`src/rtl/dfd_harness_pkg.sv`:
```
// Shared definitions for the dfd_N stream harness.
//   - Transaction FSM state encodings and the matching typed enum.
//   - Bit positions of the fixed status flags on the board LEDs.
package dfd_harness_pkg;

    localparam logic [1:0] ST_IDLE    = 2'd0;
    localparam logic [1:0] ST_REQ     = 2'd1;
    localparam logic [1:0] ST_CAPTURE = 2'd2;
    localparam logic [1:0] ST_GAP     = 2'd3;

    typedef enum logic [1:0] {
        StIdle    = ST_IDLE,
        StReq     = ST_REQ,
        StCapture = ST_CAPTURE,
        StGap     = ST_GAP
    } state_e;

    localparam int unsigned LED_RUN  = 7;
    localparam int unsigned LED_ERR  = 6;
    localparam int unsigned LED_DONE = 5;

endpackage

```
`src/rtl/dfd_phase_timer.sv`:
```
// Free-running phase timer for the dfd_N stream harness.
// The counter wraps every 2^TIMER_W cycles; the cycle it reads zero the run
// flag toggles on the following edge, so run phases and idle phases alternate.
// Ports:
//   CLOCK_50    in   system clock
//   reset       in   synchronous active-high reset (timer=0, run=0)
//   run         out  registered run-phase flag
//   phase_edge  out  high for the one cycle the timer reads zero (run toggles next edge)
module dfd_phase_timer #(
    parameter int unsigned TIMER_W = 25
) (
    input  logic CLOCK_50,
    input  logic reset,
    output logic run,
    output logic phase_edge
);

    localparam logic [TIMER_W-1:0] TIMER_ONE = TIMER_W'(1);

    logic [TIMER_W-1:0] timer_q;
    logic               run_q;

    always_ff @(posedge CLOCK_50) begin
        if (reset) begin
            timer_q <= '0;
            run_q   <= 1'b0;
        end else begin
            timer_q <= timer_q + TIMER_ONE;
            if (phase_edge) begin
                run_q <= ~run_q;
            end
        end
    end

    assign phase_edge = (timer_q == '0);
    assign run        = run_q;

endmodule

```
`src/rtl/dfd_stream_harness.sv`:
```
// On-board stimulus/capture harness for a generated dfd_N dataflow module with
// a req/ack list-output interface. During each run phase it issues repeated
// req/ack transactions, latches the N returned values when the last channel is
// valid, counts completions and flags timeouts.
// Optional feature macro: DFD_HARNESS_CHECKSUM_EN adds a running XOR checksum
// of all captured values, exported on `checksum` and shown on LED[4:0].
// Ports:
//   CLOCK_50    in   system clock
//   reset       in   synchronous active-high reset
//   dut_ready   out  run-phase indicator, drives DUT ready
//   dut_req     out  request to DUT
//   dut_done    in   DUT done, reflected on LED only
//   dut_ack     in   DUT acknowledge
//   dut_values  in   value i at bits [i*WIDTH +: WIDTH]
//   dut_valid   in   per-channel valid (only the last channel gates completion)
//   cap_values  out  last captured value set
//   xact_count  out  completed transaction count (wraps)
//   err         out  sticky timeout flag
//   LED         out  {run, err, done, count[4:0] or checksum[4:0]}
//   checksum    out  running XOR checksum (DFD_HARNESS_CHECKSUM_EN only)
module dfd_stream_harness
    import dfd_harness_pkg::*;
#(
    parameter int unsigned N_VALUES   = 3,
    parameter int unsigned WIDTH      = 8,
    parameter int unsigned TIMER_W    = 25,
    parameter int unsigned GAP_CYCLES = 10,
    parameter int unsigned TIMEOUT    = 1024,
    parameter int unsigned CNT_W      = 16
) (
    input  logic                      CLOCK_50,
    input  logic                      reset,
    output logic                      dut_ready,
    output logic                      dut_req,
    input  logic                      dut_done,
    input  logic                      dut_ack,
    input  logic [N_VALUES*WIDTH-1:0] dut_values,
    input  logic [N_VALUES-1:0]       dut_valid,
    output logic [N_VALUES*WIDTH-1:0] cap_values,
    output logic [CNT_W-1:0]          xact_count,
    output logic                      err,
    output logic [7:0]                LED
`ifdef DFD_HARNESS_CHECKSUM_EN
    ,
    output logic [WIDTH-1:0]          checksum
`endif
);

    localparam int unsigned WAIT_W = $clog2(TIMEOUT);
    localparam int unsigned GAP_W  = $clog2(GAP_CYCLES + 1);

    localparam logic [WAIT_W-1:0] WAIT_LAST = WAIT_W'(TIMEOUT - 1);
    localparam logic [WAIT_W-1:0] WAIT_ONE  = WAIT_W'(1);
    localparam logic [GAP_W-1:0]  GAP_LAST  = GAP_W'(GAP_CYCLES - 1);
    localparam logic [GAP_W-1:0]  GAP_ONE   = GAP_W'(1);
    localparam logic [CNT_W-1:0]  CNT_ONE   = CNT_W'(1);

    logic run;
    logic phase_edge;
    logic run_next;
    logic handshake;
    logic unused_valid;

    state_e                      state_q;
    logic                        req_q;
    logic [N_VALUES*WIDTH-1:0]   cap_q;
    logic [CNT_W-1:0]            cnt_q;
    logic                        err_q;
    logic [WAIT_W-1:0]           wait_q;
    logic [GAP_W-1:0]            gap_q;

    dfd_phase_timer #(
        .TIMER_W (TIMER_W)
    ) u_phase_timer (
        .CLOCK_50   (CLOCK_50),
        .reset      (reset),
        .run        (run),
        .phase_edge (phase_edge)
    );

    // Value dut_ready will hold after this edge; lets the FSM move in step
    // with the phase flip instead of one cycle behind it.
    assign run_next  = run ^ phase_edge;
    assign handshake = dut_ack & dut_valid[N_VALUES-1];

    // Only the last valid bit gates completion; the rest are deliberately ignored.
    assign unused_valid = ^dut_valid;

`ifdef DFD_HARNESS_CHECKSUM_EN
    logic [WIDTH-1:0] chk_q;
    logic [WIDTH-1:0] val_xor;

    always_comb begin
        val_xor = '0;
        for (int i = 0; i < int'(N_VALUES); i++) begin
            val_xor = val_xor ^ dut_values[i*WIDTH +: WIDTH];
        end
    end
`endif

    always_ff @(posedge CLOCK_50) begin
        if (reset) begin
            state_q <= StIdle;
            req_q   <= 1'b0;
            cap_q   <= '0;
            cnt_q   <= '0;
            err_q   <= 1'b0;
            wait_q  <= '0;
            gap_q   <= '0;
`ifdef DFD_HARNESS_CHECKSUM_EN
            chk_q   <= '0;
`endif
        end else begin
            unique case (state_q)
                StIdle: begin
                    req_q <= 1'b0;
                    if (run_next) begin
                        state_q <= StReq;
                        wait_q  <= '0;
                    end
                end
                StReq: begin
                    if (handshake) begin
                        // Values and count are registered on the handshake edge so they
                        // are already visible during the CAPTURE cycle.
                        state_q <= StCapture;
                        req_q   <= 1'b0;
                        cap_q   <= dut_values;
                        cnt_q   <= cnt_q + CNT_ONE;
`ifdef DFD_HARNESS_CHECKSUM_EN
                        chk_q   <= chk_q ^ val_xor;
`endif
                    end else if (!run_next) begin
                        state_q <= StIdle;
                        req_q   <= 1'b0;
                    end else if (req_q && (wait_q == WAIT_LAST)) begin
                        state_q <= StGap;
                        gap_q   <= '0;
                        req_q   <= 1'b0;
                        err_q   <= 1'b1;
                    end else begin
                        req_q <= 1'b1;
                        // Timeout budget counts cycles with req actually asserted.
                        if (req_q) begin
                            wait_q <= wait_q + WAIT_ONE;
                        end
                    end
                end
                StCapture: begin
                    req_q   <= 1'b0;
                    state_q <= StGap;
                    gap_q   <= '0;
                end
                StGap: begin
                    req_q <= 1'b0;
                    if (gap_q == GAP_LAST) begin
                        wait_q  <= '0;
                        state_q <= run_next ? StReq : StIdle;
                    end else begin
                        gap_q <= gap_q + GAP_ONE;
                    end
                end
            endcase
        end
    end

    assign dut_ready  = run;
    assign dut_req    = req_q;
    assign cap_values = cap_q;
    assign xact_count = cnt_q;
    assign err        = err_q;

`ifdef DFD_HARNESS_CHECKSUM_EN
    assign checksum = chk_q;
`endif

    always_comb begin
        LED           = '0;
        LED[LED_RUN]  = run;
        LED[LED_ERR]  = err_q;
        LED[LED_DONE] = dut_done;
`ifdef DFD_HARNESS_CHECKSUM_EN
        LED[4:0]      = 5'(chk_q);
`else
        LED[4:0]      = 5'(cnt_q);
`endif
    end

endmodule
```
`config.mk`:
```
export PLATFORM = asap7
export DESIGN_NAME = dfd_stream_harness
export DESIGN_NICKNAME = d
export VERILOG_FILES = /design/src/rtl/dfd_harness_pkg.sv /design/src/rtl/dfd_phase_timer.sv /design/src/rtl/dfd_stream_harness.sv
export SDC_FILE = /design/constraint.sdc
export NUM_CORES = 1
export LEC_CHECK = 0
export ABC_AREA = 1
export BUFFER_PORTS_ARGS = -buffer_cell BUFx2_ASAP7_75t_R
export CORE_MARGIN = 1
export CORE_UTILIZATION = 42
export CORNER = TC
export CTS_BUF_LIST = BUFx8_ASAP7_75t_R
export DETAILED_ROUTE_END_ITERATION = 10
export GPL_ROUTABILITY_DRIVEN = 0
export HOLD_SLACK_MARGIN = 8.0
export PLACE_DENSITY = 0.7
export SYNTH_ARGS = -nofsm -noshare
export SYNTH_HDL_FRONTEND = slang
export SYNTH_SLANG_ARGS = --single-unit
```
`constraint.sdc`:
```
# times in ps, capacitances in fF
create_clock -name CLOCK_50 -period 600 [get_ports CLOCK_50]
set_input_delay 60 -clock CLOCK_50 [delete_from_list [all_inputs] [get_ports CLOCK_50]]
set_output_delay 60 -clock CLOCK_50 [all_outputs]
set_load 2 [all_outputs]
```
==> flow_summary.json, run 1 <==
{
  "cts_sinks": 84,
  "insertion_delay_ps": 55,
  "clk_pin_slew_ps": 18,
  "crit_chain": "INVx4, NOR2x2, NAND2x2, INVx3, AND4x1, NAND2x1, INVx1, AO21x1, NOR2x1",
  "worst_pin_slew_ps": 147,
  "fin_cells": 723,
  "cts-root-buf": "BUFx8",
  "crit_path_start_kind": "flop",
  "timing_hold_violations_final": 0,
  "dp_hpwl_um": 908,
  "min_from": "dut_values[19]",
  "rsz0062_at_grt": "false",
  "seq_area_frac_synth_pct": 36.1,
  "timing.final.crit_share_pct": 64.4,
  "drc": 0,
  "first_iter_violations": 50,
  "power.density_mw_per_mm2": 5030,
  "maxCapViolations": 0,
  "vdd_drop_max_v": 0.00158,
  "syn_to_final_growth_pct": 12.8,
  "cp_max_fo": 31,
  "dp_slack_ps": 206,
  "firstDrtPassIters": 4,
  "setup_ws_ps": 213,
  "drv_slew": 0,
  "htree_levels": 3,
  "synth-compound-area-share_pct": 21.9,
  "die_h_um": 14.7,
  "required_ps": 643,
  "min_path_type": "primary input to flop",
  "slowest_delay_ps": 81,
  "final-setup-viol-count": 0,
  "cts-resized-gates": 0,
  "core_area_um2": 157,
  "fin_area_um2": 76.6,
  "die_area_um2": 216,
  "syn_nets": 592,
  "postLayoutCoreUtil_pct": 48.8,
  "worstPathArrival_ps": 430,
  "row_count": 46,
  "postSynthAreaPerCell_um2": 0.121,
  "yosysWarnings": 1,
  "critical_path_class": "flop to flop",
  "synth_xor_area_share_pct": 0.945,
  "syn_area_um2": 67.9,
  "synth-seq-cells": 84,
  "crit_path_end_kind": "flop",
  "post-place-cells": 707,
  "overflow": 0,
  "cts_buffer_depth": 2,
  "viasPerCell": 6.30,
  "nets": 657,
  "wl_per_cell_um": 1.67,
  "io_pins": 82,
  "ant_nets": 0,
  "yosysUniqueCellTypes": 35,
  "drive_above_1_share_pct": 35.2,
  "min_period_ps": 387,
  "track_usage_pct": 7.07,
  "start_util_pct": 43.3,
  "cts_setup_buffers": 0,
  "path_delay_family": "simple AND/OR/NAND/NOR gates",
  "p_leak_nw": 70.6,
  "grt_pass1_vias": 4540,
  "synth-adder-area-share_pct": 0,
  "status": "finished clean",
  "relSlewSlack_pct": 54.0,
  "placed_area_um2": 74.4,
  "synth_comb_area_leader": "simple AND/OR/NAND/NOR gates",
  "hold_depth": 3,
  "min_to": "cap_values[19]$_SDFFE_PP0P_",
  "r2r-end": "xact_count[10]$_SDFFE_PP0P_",
  "ff2ff_setup_slack_ps": 213,
  "tns_ps": 0,
  "synthCells": 561,
  "r2r_cells": 9,
  "worst-path-buf-inv": 3,
  "grt_pass1_wl_um": 1990,
  "postCtsHoldBufs": 0,
  "finalPower_mw": 0.385,
  "critPathSlowestCell": "DFFHQNx1",
  "die_w_um": 14.7,
  "max_freq_mhz": 2590,
  "n_antenna_cell": 0,
  "tritoncts": "built",
  "io_buffers": 77,
  "whs_ps": 42.3,
  "fin_skew_ps": 3.32,
  "num_vias": 4555,
  "cts_buffers": 9,
  "r2r-start": "state_q[1]$_SDFFE_PP0P_",
  "yosys.area_share.simple_pct": 31.8,
  "grt_max_degree": 39,
  "drt-total-wl_um": 1210
}
-- worst register-to-register path: cells and delay by family (launching register included) --
kind | cells | stage delay [ps]
DFF | 1 | 81
and+or+nand+nor | 5 | 170
AOI/OAI and AO/OA | 1 | 25
buffers and inverters | 3 | 99
-- cells in the final DEF, fill, tap and decap left out, drive strengths merged --
master  instances
NAND2          66
OR2             2
AOI21          27
AO21           22
AND2           17
OR5             1
AND3           30
INV           101
AND5            1
NAND3          13
DFFHQN         84
NOR3            4
OAI21          21
AOI211          1
OA211           1
OR3            13
OR4             5
NOR2           54
BUF            88
AND4            7
OA21           69
XOR2            4
-- how the worst max path moves through the flow --
stage	from	endpoint	slack, ps	cells past startpoint
finish	state_q[1]$_SDFFE_PP0P_	xact_count[10]$_SDFFE_PP0P_	213	9
global route	state_q[1]$_SDFFE_PP0P_	xact_count[10]$_SDFFE_PP0P_	192	9
CTS	state_q[1]$_SDFFE_PP0P_	xact_count[10]$_SDFFE_PP0P_	208	9
detailed placement	state_q[1]$_SDFFE_PP0P_	xact_count[10]$_SDFFE_PP0P_	206	9
global placement	state_q[1]$_SDFFE_PP0P_	xact_count[10]$_SDFFE_PP0P_	209	9
floorplan	u_phase_timer.timer_q[12]$_SDFF_PP0_	wait_q[7]$_SDFFE_PP0P_	317	9
-- sequential cells by signal, summed over array words and instances (netlist names), 2 cells and up --
name and cells:
cap_values 24, gap_q 4, state_q 2, u_phase_timer.timer_q 25, wait_q 10, xact_count 16
-- logic make-up after synthesis --
| group | Yosys count |
|---|---|
| and+or+nand+nor | 213 |
| AOI/OAI and AO/OA | 141 |
| buffers and inverters | 119 |
| DFF | 84 |
| xor gates and xnor gates | 4 |
-- cell type report --
type,instances,area (µm²)
Fill cell,824,80.3
Sequential cell,84,24.5
Tap cell,92,2.68
Multi-Input combinational cell,358,37.1
Timing Repair Buffer,79,5.79
Clock inverter,7,0.627
Inverter,94,4.34
Clock buffer,9,1.57
-- cell usage after synthesis --
cell type	count	area share, %
INVx1	89	5.7
DFFHQNx1	84	36
OA21x2	69	10
NAND2x1	52	6.7
NOR2x1	46	5.9
AND3x1	28	3.6
AOI21x1	27	4.6
AO21x1	22	2.8
BUFx2	21	2.3
OAI21x1	21	3.6
AND2x2	15	1.9
NAND2x2	14	3.0
NAND3x1	13	3.1
OR3x1	12	1.5
NOR2x2	8	1.7
AND4x1	5	0.75
NOR3x1	4	0.95
OR4x1	4	0.60
XOR2x2	4	0.95
INVx4	3	0.39
AND2x4	2	0.43
AND3x2	2	0.30
AND4x2	2	0.34
BUFx3	2	0.26
OR2x2	2	0.26
AND5x1	1	0.17
AOI211x1	1	0.26
BUFx5	1	0.17
BUFx6f	1	0.21
INVx3	1	0.11
INVx5	1	0.15
OA211x2	1	0.17
OR3x2	1	0.15
OR4x2	1	0.17
OR5x1	1	0.17
-- per-layer routing --
| layer | routed length [µm] | vias up | global-route usage (%) |
|---|---|---|---|
| M5 | 42 | 0 | 2.12 |
| M3 | 613 | 171 | 15.0 |
| M4 | 95 | 57 | 2.71 |
| M2 | 457 | 2397 | 14.5 |
| M7 | 0 | - | 0 |
| M6 | 0 | 0 | 0 |
| M1 | - | 1930 | - |
-- power breakdown --
group | leakage, nW | internal [mW] | total [mW] | switching (mW)
Combinational | 49.2 | 0.0303 | 0.0804 | 0.0500
Sequential | 18.5 | 0.177 | 0.183 | 0.00581
Clock | 2.89 | 0.0571 | 0.122 | 0.0647
No activity file was read; power rests on OpenSTA's default activity.
==> run 2: changes to the inputs <==
==> constraint.sdc (replaced) <==
# times in ps, capacitances in fF
create_clock -name CLOCK_50 -period 390 [get_ports CLOCK_50]
set_input_delay 39 -clock CLOCK_50 [delete_from_list [all_inputs] [get_ports CLOCK_50]]
set_output_delay 39 -clock CLOCK_50 [all_outputs]
set_load 2 [all_outputs]
==> run 2 against run 1 <==
  * First-iteration DRC count increased by 22%
  * Critical path depth decreased by 2
  * Clock skew increased by 0.39 ps
  * Combinational power increased by 59%
  * Critical path type unchanged
  * Sequential share of layout area decreased by 0.13 points
  * Via count increased by 0.66%
  * Clock power increased by 55%
  * Count of clock-buffer cells in the layout increased by 2
  * Register-to-register slack got worse by 140 ps
  * Worst hold slack got worse by 20 ps
==> flow_summary.json, run 2 (synthesized netlist as in run 1, its figures left out) <==
{
  "status": "finished clean",
  "grt_pass1_vias": 4492,
  "fin_skew_ps": 3.72,
  "grt_max_degree": 52,
  "timing.final.crit_share_pct": 81.4,
  "vdd_drop_max_v": 0.00257,
  "tritoncts": "built",
  "top_register": "u_phase_timer.timer_q",
  "cts-root-buf": "BUFx8",
  "worst_pin_slew_ps": 202,
  "row_count": 46,
  "worstPathArrival_ps": 359,
  "crit_path_end_kind": "flop",
  "clk_pin_slew_ps": 17,
  "grt_pass1_wl_um": 1990,
  "maxCapViolations": 0,
  "min_period_ps": 317,
  "num_vias": 4585,
  "finalPower_mw": 0.599,
  "insertion_delay_ps": 56,
  "wl_per_cell_um": 1.67,
  "final-setup-viol-count": 0,
  "first_iter_violations": 61,
  "io_buffers": 77,
  "cts_setup_buffers": 0,
  "grt-busiest-layer": "M3",
  "p_leak_nw": 71.1,
  "placed_area_um2": 74.7,
  "critical_path_class": "flop to flop",
  "nets": 660,
  "dp_hpwl_um": 904,
  "final_cell_mix": "INVx1 (89), DFFHQNx1 (84), BUFx2 (77)",
  "largest_reg_flops": 25,
  "power.density_mw_per_mm2": 7790,
  "drive_above_1_share_pct": 35.3,
  "cts_buffers": 9,
  "start_util_pct": 43.3,
  "die_area_um2": 216,
  "ant_nets": 0,
  "track_usage_pct": 7.11,
  "rsz0062_at_grt": "false",
  "die_w_um": 14.7,
  "firstDrtPassIters": 2,
  "n_antenna_cell": 0,
  "layout_commonest_cell": "INVx1",
  "die_h_um": 14.7,
  "cts_buffer_depth": 2,
  "core_area_um2": 157,
  "tns_ps": 0,
  "crit_path_start_kind": "flop",
  "use_m3_pct": 15.0,
  "relSlewSlack_pct": 36.8,
  "viasPerCell": 6.32,
  "grtUsagem4_pct": 2.20,
  "fin_area_um2": 76.9,
  "drv_slew": 0,
  "cp_max_fo": 14,
  "max_freq_mhz": 3150,
  "cts-resized-gates": 0,
  "cts_sinks": 84,
  "timing_hold_violations_final": 0,
  "drt-total-wl_um": 1210,
  "drc": 0,
  "syn_to_final_growth_pct": 13.3,
  "io_pins": 82,
  "postCtsHoldBufs": 0,
  "overflow": 0,
  "min_path_type": "primary input to flop",
  "required_ps": 431,
  "htree_levels": 3,
  "m2_usage_pct": 14.6
}
==> run 2: changes by cell type in the layout (fill, tap and decap cells not counted) <==
cell and delta:
INVx3 -2, INVx5 -2, BUFx3 +3, INVx1 +1, INVx2 +2, BUFx8 +2
INVx6 -1
==> run 2: worst max-delay path: stages, from the launching register on <==
cell and delay, ps:
DFFHQNx1 84, INVx4 18, NOR2x2 31, NAND2x2 34, OR3x1 37, OR4x1 54, OA21x2 32, NOR2x1 10
==> run 2: stage by stage <==
stage	util (%)	setup slack, ps	hold slack, ps	instances
3_5_place_dp	47.6	70.0	54.5	710
2_1_floorplan	-	107	51.9	561
4_1_cts	49.0	73.2	21.1	726
5_1_grt	49.0	61.0	19.5	726
6_report	49.0	72.7	22.5	726
3_3_place_gp	47.6	74.3	54.2	710
==> run 2: final timing paths <==
kind,from,endpoint,slack [ps],depth (start not counted)
max reg2reg,state_q[1]$_SDFFE_PP0P_,xact_count[11]$_SDFFE_PP0P_,73,7
min,dut_values[19],cap_values[19]$_SDFFE_PP0P_,22,3
max,state_q[1]$_SDFFE_PP0P_,xact_count[11]$_SDFFE_PP0P_,73,7
min reg2reg,err$_SDFFE_PP0P_,err$_SDFFE_PP0P_,54,1
==> run 2: layout make-up <==
class,count,area [µm²]
Multi-Input combinational cell,358,37.1
Tap cell,92,2.68
Clock buffer,11,1.92
Timing Repair Buffer,82,6.05
Fill cell,818,80.0
Clock inverter,5,0.321
Sequential cell,84,24.5
Inverter,94,4.34
==> run 2: power breakdown <==
part | total, mW | leakage (nW) | switching [mW] | internal, mW
clock | 0.189 | 2.93 | 0.0895 | 0.0994
sequential | 0.282 | 18.5 | 0.00908 | 0.273
combinational | 0.128 | 49.7 | 0.0781 | 0.0501
==> run 2: layer usage <==
metal | up-vias | part of all wire, % | routed length [µm]
M3 | 152 | 50 | 602
M7 | - | 0 | 0
M1 | 1936 | - | -
M5 | 0 | 4.2 | 51
M6 | 0 | 0 | 0
M2 | 2436 | 40 | 479
M4 | 61 | 6.3 | 76
==> run 3: changes to the inputs <==
--- a/config.mk
+++ b/config.mk
@@ -5,7 +5,7 @@
 export SDC_FILE = /design/constraint.sdc
 export NUM_CORES = 1
 export LEC_CHECK = 0
-export ABC_AREA = 1
+export ABC_AREA = 0
 export BUFFER_PORTS_ARGS = -buffer_cell BUFx2_ASAP7_75t_R
 export CORE_MARGIN = 1
 export CORE_UTILIZATION = 42
@@ -14,7 +14,7 @@
 export DETAILED_ROUTE_END_ITERATION = 10
 export GPL_ROUTABILITY_DRIVEN = 0
 export HOLD_SLACK_MARGIN = 8.0
-export PLACE_DENSITY = 0.7
+export PLACE_DENSITY = 0.73
 export SYNTH_ARGS = -nofsm -noshare
 export SYNTH_HDL_FRONTEND = slang
 export SYNTH_SLANG_ARGS = --single-unit
==> constraint.sdc (replaced) <==
# times in ps, capacitances in fF
create_clock -name CLOCK_50 -period 262 [get_ports CLOCK_50]
set_input_delay 26.2 -clock CLOCK_50 [delete_from_list [all_inputs] [get_ports CLOCK_50]]
set_output_delay 26.2 -clock CLOCK_50 [all_outputs]
set_load 2 [all_outputs]
==> run 3 against run 2 <==
  * The run now ends with setup timing unresolved
  * Sequential power is 48% higher
  * Largest power group unchanged
  * Critical path type unchanged
  * Clock power rose by 37%
  * Via count is 0.72% lower
  * Wire length fell by 2.5%
  * Global-route usage grew 0.77 points
  * Setup slack lost 130 ps
  * Highest routed layer unchanged
  * Die area down 13%
==> flow_summary.json, run 3 <==
{
  "status": "complete, but fails checks",
  "violations": "setup timing",
  "r2r-start": "u_phase_timer.timer_q[10]$_SDFF_PP0_",
  "cts_buffer_depth": 2,
  "syn_to_final_growth_pct": 33.5,
  "synth_ff_type": "DFFHQNx1",
  "vdd_drop_max_v": 0.00390,
  "power.density_mw_per_mm2": 11600,
  "synth.top_cell.area_share_pct": 42.2,
  "critical_path_class": "flop to flop",
  "tritoncts": "built",
  "critical_path.startpoint": "u_phase_timer.timer_q[10]$_SDFF_PP0_",
  "min_path_type": "primary input to flop",
  "fillCellCount": 668,
  "yosysMostFrequentCell": "DFFHQNx1",
  "rsz0062_at_grt": "true",
  "endpoint": "u_phase_timer.timer_q[23]$_SDFF_PP0_",
  "dp_slack_ps": -70.3,
  "crit_chain": "OR5x1, OR5x1, OR3x1, OR4x1, XOR2x2, AND2x2",
  "n_antenna_cell": 0,
  "yosysUniqueCellTypes": 33,
  "dp_hpwl_um": 847,
  "drt-total-wl_um": 1180,
  "clk_pin_slew_ps": 17,
  "max_freq_mhz": 3120,
  "slowest_delay_ps": 60,
  "synth-seq-cells": 84,
  "insertion_delay_ps": 54,
  "drv_slew": 0,
  "timing.final.crit_share_pct": 122,
  "crit_path_end_kind": "flop",
  "required_ps": 304,
  "maxCapViolations": 0,
  "overflow": 0,
  "fin_skew_ps": 3.19,
  "ant_nets": 0,
  "power.share.sequential_pct": 46.1,
  "seq_area_frac_synth_pct": 42.2,
  "cts_sinks": 84,
  "grt_pass1_vias": 4572,
  "path_depth": 6,
  "io_buffers": 77,
  "relSlewSlack_pct": 81.1,
  "top_register": "u_phase_timer.timer_q",
  "cp_max_fo": 4,
  "yosysTopAreaCell": "DFFHQNx1",
  "drive_above_1_share_pct": 48.6,
  "synth_commonest_cells": "DFFHQNx1 (84), INVx1 (63), NAND2x1 (46)",
  "viasPerCell": 6.34,
  "synthCells": 454,
  "critPathSlowestCell": "OR5x1",
  "p_leak_nw": 82.9,
  "track_usage_pct": 7.88,
  "core_area_um2": 136,
  "nets": 659,
  "crit_path_start_kind": "flop",
  "synth_area_leaders": "DFFHQNx1 (42%), NAND2x1 (6.9%), OA211x2 (6.6%), INVx1 (4.7%), OR3x1 (4.7%)",
  "postSynthAreaPerCell_um2": 0.128,
  "timing_hold_violations_final": 0,
  "ff2ff_setup_slack_ps": -58,
  "start_util_pct": 42.7,
  "die_w_um": 13.8,
  "min_period_ps": 320,
  "cts_buffers": 9,
  "htree_levels": 3,
  "seq_area_um2": 24.5,
  "synthArstFlopShare_pct": 0,
  "wl_per_cell_um": 1.64,
  "setup_ws_ps": -58.1,
  "min_from": "reset",
  "grt_max_degree": 33,
  "first_iter_violations": 55,
  "largest_reg_flops": 25,
  "p_int_mw": 0.650,
  "final_cell_mix": "BUFx2 (101), DFFHQNx1 (84), BUFx3 (77)",
  "post-place-cells": 663,
  "die_h_um": 13.8,
  "cts-root-buf": "BUFx8",
  "grt_pass1_wl_um": 2000,
  "pwr-share-comb_pct": 25.2,
  "p_clk_share_pct": 28.7,
  "row_count": 43,
  "p_switching_mw": 0.251,
  "io_pins": 82,
  "r2r-end": "u_phase_timer.timer_q[23]$_SDFF_PP0_",
  "worst_pin_slew_ps": 60.4,
  "firstDrtPassIters": 4,
  "swShare_pct": 27.9,
  "layout_commonest_cell": "BUFx2",
  "syn_area_um2": 58.1,
  "tns_ps": -1776,
  "postLayoutCoreUtil_pct": 57.0,
  "worstPathArrival_ps": 362,
  "critPathMostFrequentCell": "OR5x1",
  "drc": 0,
  "r2r_cells": 6,
  "multiInputGateArea_um2": 29.2,
  "fin_cells": 718,
  "num_vias": 4552,
  "syn_nets": 485,
  "path_delay_family": "simple AND/OR/NAND/NOR gates",
  "final-setup-viol-count": 45,
  "die_area_um2": 189,
  "worst-path-buf-inv": 0,
  "yosysWarnings": 1
}
run 3: changes by cell type in the layout (fill, tap and decap cells not counted), sizes merged, moves of 18 or more:
cell,delta
OA211,+32
AO21,-19
OR3,+18
INV,-30
OA21,-66
BUF,+111
NAND2,-20
AOI21,-24
NOR2,-48
run 3: layout make-up:
class,instances,area share [%]
Multi-Input combinational cell,275,37.7
Clock buffer,9,2.03
Inverter,63,3.57
Sequential cell,84,31.6
Tap cell,86,3.23
Clock inverter,6,0.527
Timing Repair Buffer,195,21.4
run 3: power groups by stage:
stage / Sequential (mW) / Combinational [mW] / Clock, mW
3_5_place_dp: 0.429 / 0.206 / 0
3_3_place_gp: 0.429 / 0.204 / 0
5_1_grt: 0.416 / 0.238 / 0.271
4_1_cts: 0.416 / 0.226 / 0.261
2_1_floorplan: 0.430 / 0.141 / 0
6_report: 0.416 / 0.227 / 0.258
run 3: metal layers:
layer | routed length (µm) | part of all wire [%] | vias up | track usage (%)
M2 | 435 | 37 | 2399 | 15.9
M4 | 86 | 7.3 | 52 | 2.86
M5 | 46 | 3.9 | 0 | 2.62
M6 | 0 | 0 | 0 | 0
M3 | 612 | 52 | 206 | 16.9
M1 | - | - | 1895 | -
M7 | 0 | 0 | - | 0
run 3: worst min-delay path by stage:
stage,cells after the start,slack (ps),endpoint
after global placement,0,52,LED[5]
after global routing,3,14,err$_SDFFE_PP0P_
after detailed placement,0,52,LED[5]
after CTS,3,13,err$_SDFFE_PP0P_
final,3,15,err$_SDFFE_PP0P_
after floorplan,2,45,dut_req$_SDFF_PP0_
run 3: worst register-to-register path: cells and delay by family, from the launching register on:
kind          cells  stage delay, ps
xor+xnor          1              35
flops             1              55
simple gates      5             218
run 3: what timing repair did:
action	in CTS	in global routing
setup buffers	11	7
gates resized for setup	13	5
hold endpoints to repair	24	0
hold buffers	24	0
setup endpoints to repair	43	47
pin swaps	32	21
run 3: cells by family after synthesis:
group	after synthesis	synth area share, %
buffers and inverters	95	8.94
AND/OR/NAND/NOR	188	29.9
AO/OA/AOI/OAI	76	16.0
XOR/XNOR	11	3.06
flip-flops	84	42.2
run 3: per-stage QoR:
stage	area [µm²]	power, mW	hold slack (ps)
CTS	76.9	0.903	13.2
finish	77.5	0.901	14.7
global placement	71.0	0.633	52.4
detailed placement	71.0	0.635	52.4
floorplan	58.2	0.572	44.8
global route	77.5	0.925	13.7
